<file path="src/rtl/wb_arbiter.sv">
// Writeback arbiter: round-robin choice between the ALU and LSU result sources, with the
// winner registered into the register-file write port and a count of accepted results.
module wb_arbiter #(
  parameter int unsigned XLEN     = 32,
  // Width of the internal retire counter; values below 32 give a short-wrapping build.
  parameter int unsigned CntWidth = 32
) (
  input  logic            clk,
  input  logic            rst,
  input  logic            wb_stall,
  input  logic            alu_valid,
  output logic            alu_ready,
  input  logic [4:0]      alu_rd,
  input  logic [XLEN-1:0] alu_data,
  input  logic            lsu_valid,
  output logic            lsu_ready,
  input  logic [4:0]      lsu_rd,
  input  logic [XLEN-1:0] lsu_data,
  output logic            wbe_CONTROL,
  output logic [4:0]      rd_sel,
  output logic [XLEN-1:0] rd_in,
  output logic [31:0]     retire_cnt
);

  typedef enum logic {PtrAlu = 1'b0, PtrLsu = 1'b1} ptr_e;

  ptr_e                ptr_q;
  logic [CntWidth-1:0] cnt_q;
  logic                contended;
  logic                xfer;
  logic [4:0]          win_rd;
  logic [XLEN-1:0]     win_data;

  assign contended = alu_valid && lsu_valid;

  // The ALU wins when it is alone or when the pointer favours it under contention.
  always_comb begin
    alu_ready = 1'b0;
    lsu_ready = 1'b0;
    if (!rst && !wb_stall) begin
      if (alu_valid && (!lsu_valid || ptr_q == PtrAlu)) begin
        alu_ready = 1'b1;
      end else if (lsu_valid) begin
        lsu_ready = 1'b1;
      end
    end
  end

  assign xfer     = alu_ready || lsu_ready;
  assign win_rd   = alu_ready ? alu_rd : lsu_rd;
  assign win_data = alu_ready ? alu_data : lsu_data;

  always_ff @(posedge clk or posedge rst) begin
    if (rst) begin
      ptr_q       <= PtrAlu;
      cnt_q       <= '0;
      wbe_CONTROL <= 1'b0;
      rd_sel      <= '0;
      rd_in       <= '0;
    end else begin
      wbe_CONTROL <= 1'b0;
      if (xfer) begin
        rd_sel      <= win_rd;
        rd_in       <= win_data;
        wbe_CONTROL <= (win_rd != 5'd0);
        cnt_q       <= cnt_q + CntWidth'(1);
        if (contended) begin
          ptr_q <= (ptr_q == PtrAlu) ? PtrLsu : PtrAlu;
        end
      end
    end
  end

  assign retire_cnt = 32'(cnt_q);

endmodule
</file>
<file path="config.mk">
export PLATFORM = asap7
export DESIGN_NAME = wb_arbiter
export DESIGN_NICKNAME = d
export VERILOG_FILES = /design/src/rtl/wb_arbiter.sv
export SDC_FILE = /design/constraint.sdc
export NUM_CORES = 1
export LEC_CHECK = 0
export ABC_AREA = 1
export BUFFER_PORTS_ARGS = -buffer_cell BUFx2_ASAP7_75t_R
export CAP_MARGIN = 20
export CORE_UTILIZATION = 47
export CORNER = WC
export CTS_CLUSTER_DIAMETER = 15
export DETAILED_ROUTE_END_ITERATION = 10
export PLACE_DENSITY = 0.79
export SYNTH_ARGS = -nofsm -noshare
export SYNTH_HDL_FRONTEND = slang
export SYNTH_SLANG_ARGS = --single-unit
</file>
<file path="constraint.sdc">
# times in ps, capacitances in fF
create_clock -name clk -period 360 [get_ports clk]
set_input_delay 18 -clock clk [delete_from_list [all_inputs] [get_ports clk]]
set_output_delay 18 -clock clk [all_outputs]
set_load 1 [all_outputs]
</file>
== Yosys cells after proc, flatten, opt, wreduce, memory -nomap -nowiden ==
Cells that the tools add are included.

* Bits in registers: 71
* Input port bits: 79

* Add/subtract/negate cells: 1
* Multiplexer cells: 9
* Bitwise operators: 1
* Reduce and logical (&&, ||, !) cells: 10

{| class="wikitable"
|+ Operators with widths
! cell !! number
|-
| 32-bit by 1-bit adder with 32-bit output (second input constant) || 1
|-
| 32-bit two-way mux || 1
|-
| 1-bit two-way mux || 7
|-
| 5-bit two-way mux || 1
|-
| 5-bit nonzero test || 1
|-
| 1-bit logical AND || 3
|-
| 1-bit logical NOT || 3
|-
| 1-bit logical OR || 2
|-
| 2-bit AND reduction || 1
|-
| 1-bit NOT || 1
|}

== Logic depth before layout (Yosys ltp) ==
Gate-level depths: netlist of run 1.

* Depth in word-level cells: 8
* Depth in mapped cells: 9
* Mapped depth without buffers: 8

== Worst setup path before layout of run 1 ==
No wires, ideal clock.

* Kind: flip-flop to flip-flop
* Start: register cnt_q[1] (netlist: retire_cnt[1])
* End: register cnt_q[27] (netlist: retire_cnt[27])
* Arrival time: 376.1 ps
* Required time: 325.7 ps
* Slack: -50.4 ps
* Stages on the path, launching flop included: 9
* Buffers on the path: 0
* Cell sequence: DFFASRHQNx1 NOR2x2 NAND2x2 NOR2x2 NAND2x2 NOR2x2 NAND2x2 NOR3x1 XOR2x2

* Word-level cells in the longest chain between the ends: 1

{| class="wikitable"
|+ Ends and longest elaborated chain
! item !! line !! source
|-
| from (decl) || 28 || <nowiki>logic [CntWidth-1:0] cnt_q;</nowiki>
|-
| from (signal assigned) || 66 || <nowiki>cnt_q <= cnt_q + CntWidth'(1);</nowiki>
|-
| 32-bit by 1-bit adder with 32-bit output || 66 ||
|}

No other way between the ends.
A chain may end at the register's enable or synchronous reset.

== Worst setup path after layout of run 1 ==
* Start: register ptr_q
* End: register cnt_q[9] (netlist: retire_cnt[9])

* Word-level cells in the longest chain between the ends: 6

{| class="wikitable"
|+ Ends and longest elaborated chain
! item !! line !! source
|-
| from (decl) || 27 || <nowiki>ptr_e ptr_q;</nowiki>
|-
| from (signal assigned) || 55 || <nowiki>ptr_q <= PtrAlu;</nowiki>
|-
| from (signal assigned) || 68 || <nowiki>ptr_q <= (ptr_q == PtrAlu) ? PtrLsu : PtrAlu;</nowiki>
|-
| 1-bit NOT * || -- ||
|-
| 1-bit logical OR * || 41 || <nowiki>if (alu_valid && (!lsu_valid || ptr_q == PtrAlu)) begin</nowiki>
|-
| 1-bit logical AND * || 41 ||
|-
| 1-bit two-way mux || 41 ||
|-
| 1-bit two-way mux || 40 || <nowiki>if (!rst && !wb_stall) begin</nowiki>
|-
| 1-bit logical OR * || 49 || <nowiki>assign xfer = alu_ready || lsu_ready;</nowiki>
|}

Mark *: on every way between the ends. The rest lies on a longest branch, timed or not.

==> results of run 1 <==
-- power by group --
group / total [mW] / switching, mW / internal (mW)
Clock: 0.150 / 0.0618 / 0.0880
Combinational: 0.209 / 0.0980 / 0.110
Sequential: 0.209 / 0.0162 / 0.192
Total: 0.567 / 0.176 / 0.391
-- worst reg2reg max path, stage delays in order (launching register included) --
cell         delay (ps)
DFFASRHQNx1         103
OAI21x1              30
BUFx3                32
AOI21x1              15
BUFx6f               35
BUFx6f               34
AND3x4               40
AND2x4               30
XOR2x2               48
-- what timing repair did --
| item | 4_1_cts | 5_1_grt |
|---|---|---|
| pin swaps | 18 | 14 |
| gates cloned | 2 | 0 |
| hold endpoints to repair | 55 | 5 |
| resized for setup | 30 | 18 |
| endpoints found under the setup margin | 59 | 72 |
| hold buffers | 102 | 5 |
| setup buffers | 7 | 6 |
-- registers in the layout (all words and copies together) (netlist names) --
name         cells
ptr_q            1
rd_sel           5
retire_cnt      32
rd_in           32
wbe_CONTROL      1
-- metrics by stage --
| step | setup TNS (ps) | setup slack [ps] | instances | cell area (sq um) | utilization, % |
|---|---|---|---|---|---|
| finish | -1439 | -37.73 | 876 | 90.02 | 76.03 |
| global placement | -167.0 | -15.25 | 740 | 77.48 | 65.44 |
| global route | -1985 | -47.42 | 876 | 90.02 | 76.03 |
| detailed placement | -584.7 | -21.86 | 740 | 77.48 | 65.44 |
| floorplan | -404.9 | -50.27 | 458 | 59.95 | - |
| CTS | -1591 | -40.83 | 867 | 88.98 | 75.16 |
-- layout make-up --
class	count	area, sq um
tap	80	2.333
inverter	84	3.893
fill	509	28.37
tie	71	3.106
multi-input combinational	217	25.85
sequential	71	26.91
timing repair buffer	337	25.76
clock buffer	16	2.158
-- cell usage after synthesis --
library cell and n:
INVx2 7, BUFx3 1, NAND3x1 5, OAI21x1 7, OR3x1 6, AOI21x1 5
XOR2x2 26, DFFASRHQNx1 71, OR2x2 1, AND2x2 9, BUFx6f 1, NOR3x1 7
INVx1 77, AND3x1 45, NAND3x2 2, AO221x1 32, NOR2x2 3, TIEHIx1 1
BUFx2 13, NOR2x1 32, AND4x1 3, NAND2x1 15, OR4x1 3, NAND2x2 4
AO21x1 8, OA21x2 4
-- final timing paths --
kind,from,to,depth (start not counted)
worst max-delay path,ptr_q,retire_cnt[9],8
worst min-delay path,alu_rd[3],rd_sel[3],5
worst max register to register,ptr_q,retire_cnt[9],8
worst min register to register,rd_sel[1],rd_sel[1],2
max in group asynchronous,rst,rd_in[6],6
min in group asynchronous,rst,rd_in[12],5
-- logic make-up (layout without fill, tap and decap cells) --
family / after synthesis / in the layout / share of synthesized area (%)
and+or+nand+nor: 135 / 135 / 23.90
buffers and inverters: 99 / 437 / 8.720
DFF: 71 / 71 / 47.35
AOI/OAI and AO/OA: 56 / 56 / 12.62
xor gates and xnor gates: 26 / 26 / 7.335
other: 1 / 71 / 0.07694
-- layer usage --
layer	track usage [%]	part of all wire, %	up-vias
M7	0	0	-
M6	0	0	0
M5	4.894	5.6	0
M4	6.198	16	110
M3	25.96	51	537
M2	23.27	27	2800
M1	-	-	1995
-- cells in the final DEF (no fill, tap or decap), types with 7 or more instances in the layout --
master / Yosys / layout
DFFASRHQNx1: 71 / 71
BUFx4: 0 / 9
OAI21x1: 7 / 7
BUFx6f: 1 / 7
NAND2x1: 15 / 13
XOR2x2: 26 / 26
INVx1: 77 / 74
BUFx2: 13 / 302
BUFx3: 1 / 25
NOR2x1: 32 / 28
TIEHIx1: 1 / 71
NOR2x2: 3 / 7
AO21x1: 8 / 8
INVx2: 7 / 7
AO221x1: 32 / 32
AND3x1: 45 / 44
==> results.py, run 1 <==
metrics = {
    "run_status": {
        "status": "finished with violations",
        "violations": "negative setup slack",
    },
    "placed_design": {
        "io_buffers": 150,
        "dp_hpwl_mm": 1.079,
        "place_congestion": 0.5636,
    },
    "global_route": {
        "grt_max_degree": 42,
        "grt_pass1_vias": 5346,
        "grt_pass1_wl_mm": 2.601,
        "track_usage_pct": 12.29,
        "grt_overflow_total": 0,
    },
    "sta": {
        "setup_violations": 68,
        "slew_viol_final": 0,
        "tightest_slew_ps": 117.3,
        "hold_viol_final": 0,
        "timing.fmax_mhz": 2514,
        "finalCriticalPeriod_ps": 397.7,
        "worst_slack_ps": -37.73,
        "holdWs_ps": 3.778,
        "rsz0062_at_grt": "true",
        "skew_ps": 6.407,
        "slew_headroom_pct": 63.35,
        "post-route-period-util_pct": 110.5,
    },
    "logic_synthesis": {
        "ys_top_cells_by_area": "DFFASRHQNx1 (47%), AO221x1 (8.2%), XOR2x2 (7.3%)",
        "syn_avg_cell_area_sq_um": 0.1465,
        "yosysTopAreaCell": "DFFASRHQNx1",
        "ys_warn_count": 1,
        "synthCells": 388,
        "postSynthRegisterBits": 71,
        "synth_top_cell_area_share_pct": 47.35,
        "netlist_area_sq_um": 56.85,
        "ys_types": 26,
        "ys_seq_area_share_pct": 47.35,
    },
    "floorplan": {
        "core_area_sq_um": 118.4,
        "io_pins": 151,
        "row_count": 40,
        "dieArea_sq_um": 168.9,
        "die_x_microns": 13.00,
        "die_h_microns": 13.00,
        "start_util_pct": 48.02,
    },
    "setup_path": {
        "path_max_fanout": 5,
        "path_class": "reg -> reg",
        "cp_top_family": "flip-flops",
        "path_common_cell": "BUFx6f",
        "start_kind": "flop",
        "cp_cell_sequence": "OAI21x1 > BUFx3 > AOI21x1 > BUFx6f > BUFx6f > AND3x4 > AND2x4 > XOR2x2",
        "critPathRequiredTime_ps": 421,
        "critPathMaxStageDelay_ps": 103,
        "cp-end-kind": "flop",
        "crit_buf_inv": 3,
        "r2r_setup_slack_ps": -38,
        "slowest_stage": "DFFASRHQNx1",
        "cp.arrival_ps": 459,
    },
    "pwr": {
        "vdd_drop_max_uv": 4652,
        "p_total_mw": 0.5674,
        "power_density_nw_per_um2": 6304,
        "p_leak_nw": 1006,
    },
    "clock_network": {
        "cts_made_buffers": 9,
        "htree_levels": 3,
        "clk_pin_slew_ps": 34,
        "clock_path_buffers": 2,
        "cts_tree": "built",
        "clock-root-buffer": "BUFx4",
        "cts.sinks": 71,
        "clk_latency_ps": 91,
    },
    "route": {
        "finalWirelength_mm": 1.665,
        "wl_m4_microns": 272,
        "initialDrtViolationCount": 178,
        "wl_m3_microns": 845,
        "routedWlPerCell_microns": 1.901,
        "ant_nets": 0,
        "wl_m2_microns": 452,
        "viasPerCell": 6.212,
        "route.detailed.drc": 0,
        "vias": 5442,
        "drt_first_pass_iters": 4,
    },
    "min_path": {
        "hp-class": "in -> reg",
    },
    "layout": {
        "drive_gt1_share_pct": 53.02,
        "final_nets": 870,
        "antenna_cells": 0,
        "syn2layout_area_growth_pct": 58.35,
    },
    "run": {
        "drv_cap": 0,
    },
}
Note: power is estimated with default switching activity, not from simulation.
==> run 2, diff against run 1 <==
SKIP_CTS_REPAIR_TIMING = 1   (was default)
==> results.py, run 2 (synthesis results as in run 1) <==
metrics = {
    "setup_path": {
        "cp-end-kind": "flop",
        "path_max_fanout": 6,
        "critPathRequiredTime_ps": 418,
        "start_kind": "flop",
        "cp.arrival_ps": 459,
        "path_class": "reg -> reg",
    },
    "clock_network": {
        "clock-root-buffer": "BUFx4",
        "htree_levels": 3,
        "clock_path_buffers": 2,
        "clk_latency_ps": 92,
        "cts_tree": "built",
        "cts.sinks": 71,
        "cts_made_buffers": 9,
        "clk_pin_slew_ps": 35,
    },
    "placed_design": {
        "dp_hpwl_mm": 1.079,
        "pre_cts_ws_ps": -21.86,
        "placed_area_sq_um": 77.48,
        "io_buffers": 150,
        "place_congestion": 0.5636,
    },
    "layout": {
        "final_util_pct": 77.96,
        "syn2layout_area_growth_pct": 62.35,
        "n_fill_cell": 465,
        "final_common_cell": "BUFx2",
        "final_nets": 888,
        "drive_gt1_share_pct": 53.93,
        "stdcell_area_sq_um": 92.29,
        "antenna_cells": 0,
        "final_cell_mix": "BUFx2 (314), INVx1 (75), DFFASRHQNx1 (71), TIEHIx1 (71), AND3x1 (44)",
    },
    "route": {
        "drt_first_pass_iters": 4,
        "ant_nets": 0,
        "initialDrtViolationCount": 183,
        "finalWirelength_mm": 1.724,
        "viasPerCell": 6.191,
        "route.detailed.drc": 0,
        "vias": 5535,
        "routedWlPerCell_microns": 1.928,
    },
    "floorplan": {
        "die_x_microns": 13.00,
        "row_count": 40,
        "start_util_pct": 48.02,
        "die_h_microns": 13.00,
        "dieArea_sq_um": 168.9,
        "core_area_sq_um": 118.4,
        "io_pins": 151,
    },
    "sta": {
        "timing.fmax_mhz": 2492,
        "slew_headroom_pct": 63.29,
        "rsz0062_at_grt": "true",
        "post-route-period-util_pct": 111.5,
        "hold_viol_final": 0,
        "tightest_slew_ps": 117.5,
        "skew_ps": 6.624,
        "setup_violations": 59,
        "worst_slack_ps": -41.22,
        "holdWs_ps": 3.224,
        "slew_viol_final": 0,
        "finalCriticalPeriod_ps": 401.2,
    },
    "global_route": {
        "grt_pass1_vias": 4520,
        "grt_use_m3_pct": 18.63,
        "m2_usage_pct": 19.35,
        "grt_overflow_total": 0,
        "grt_pass1_wl_mm": 2.076,
        "grt_max_degree": 42,
        "use_m4_pct": 6.293,
        "track_usage_pct": 9.623,
        "grt-busiest-layer": "M2",
    },
    "run_status": {
        "status": "finished with violations",
        "violations": "negative setup slack",
    },
    "pwr": {
        "p_total_mw": 0.5723,
        "power_density_nw_per_um2": 6201,
        "p_leak_nw": 1072,
        "vdd_drop_max_uv": 4688,
    },
    "min_path": {
        "hp-class": "in -> reg",
    },
    "run": {
        "drv_cap": 0,
    },
}
-- run 2: power breakdown --
part | total (mW) | switching [mW] | internal, mW
logic | 0.213 | 0.0990 | 0.113
registers | 0.209 | 0.0163 | 0.192
clock network | 0.151 | 0.0626 | 0.0880
total | 0.572 | 0.178 | 0.393
-- run 2: layout make-up --
cell class	count	area [sq um]	share of cell area, %
Clock buffer	16	2.158	2.338
Multi-Input combinational cell	217	25.85	28.01
Tap cell	80	2.333	2.528
Tie cell	71	3.106	3.365
Timing Repair Buffer	355	28.05	30.39
Inverter	84	3.878	4.202
Sequential cell	71	26.91	29.16
-- run 2: final timing paths --
check	slack, ps	start	end	cells past startpoint
max	-41	ptr_q	wbe_CONTROL	9
min	3	lsu_data[0]	rd_in[0]	4
max reg2reg	-41	ptr_q	wbe_CONTROL	9
min reg2reg	105	rd_sel[1]	rd_sel[1]	2
max in group asynchronous	206	rst	rd_sel[3]	6
min in group asynchronous	24	rst	rd_in[24]	5
-- run 2: routing by layer --
layer	share of wire (%)	routed length (microns)	vias to the layer above
M7	0	0	-
M6	0	0	0
M5	5.6	97	0
M4	16	279	106
M3	51	884	549
M2	27	463	2849
M1	-	-	2031
-- run 2: worst max-delay path: stages (launching register included) --
cell         delay, ps
DFFASRHQNx1        104
OAI21x1             36
BUFx3               41
NOR2x2              24
BUFx3               36
INVx5               22
BUFx12f             31
OA21x2              35
NOR2x1              22
OAI21x1             14
-- run 2: stage by stage --
stage	TNS, ps	std cells
2_1_floorplan	-404.9	458
3_3_place_gp	-167.0	740
6_report	-1561	894
3_5_place_dp	-584.7	740
4_1_cts	-866.8	756
5_1_grt	-2077	894
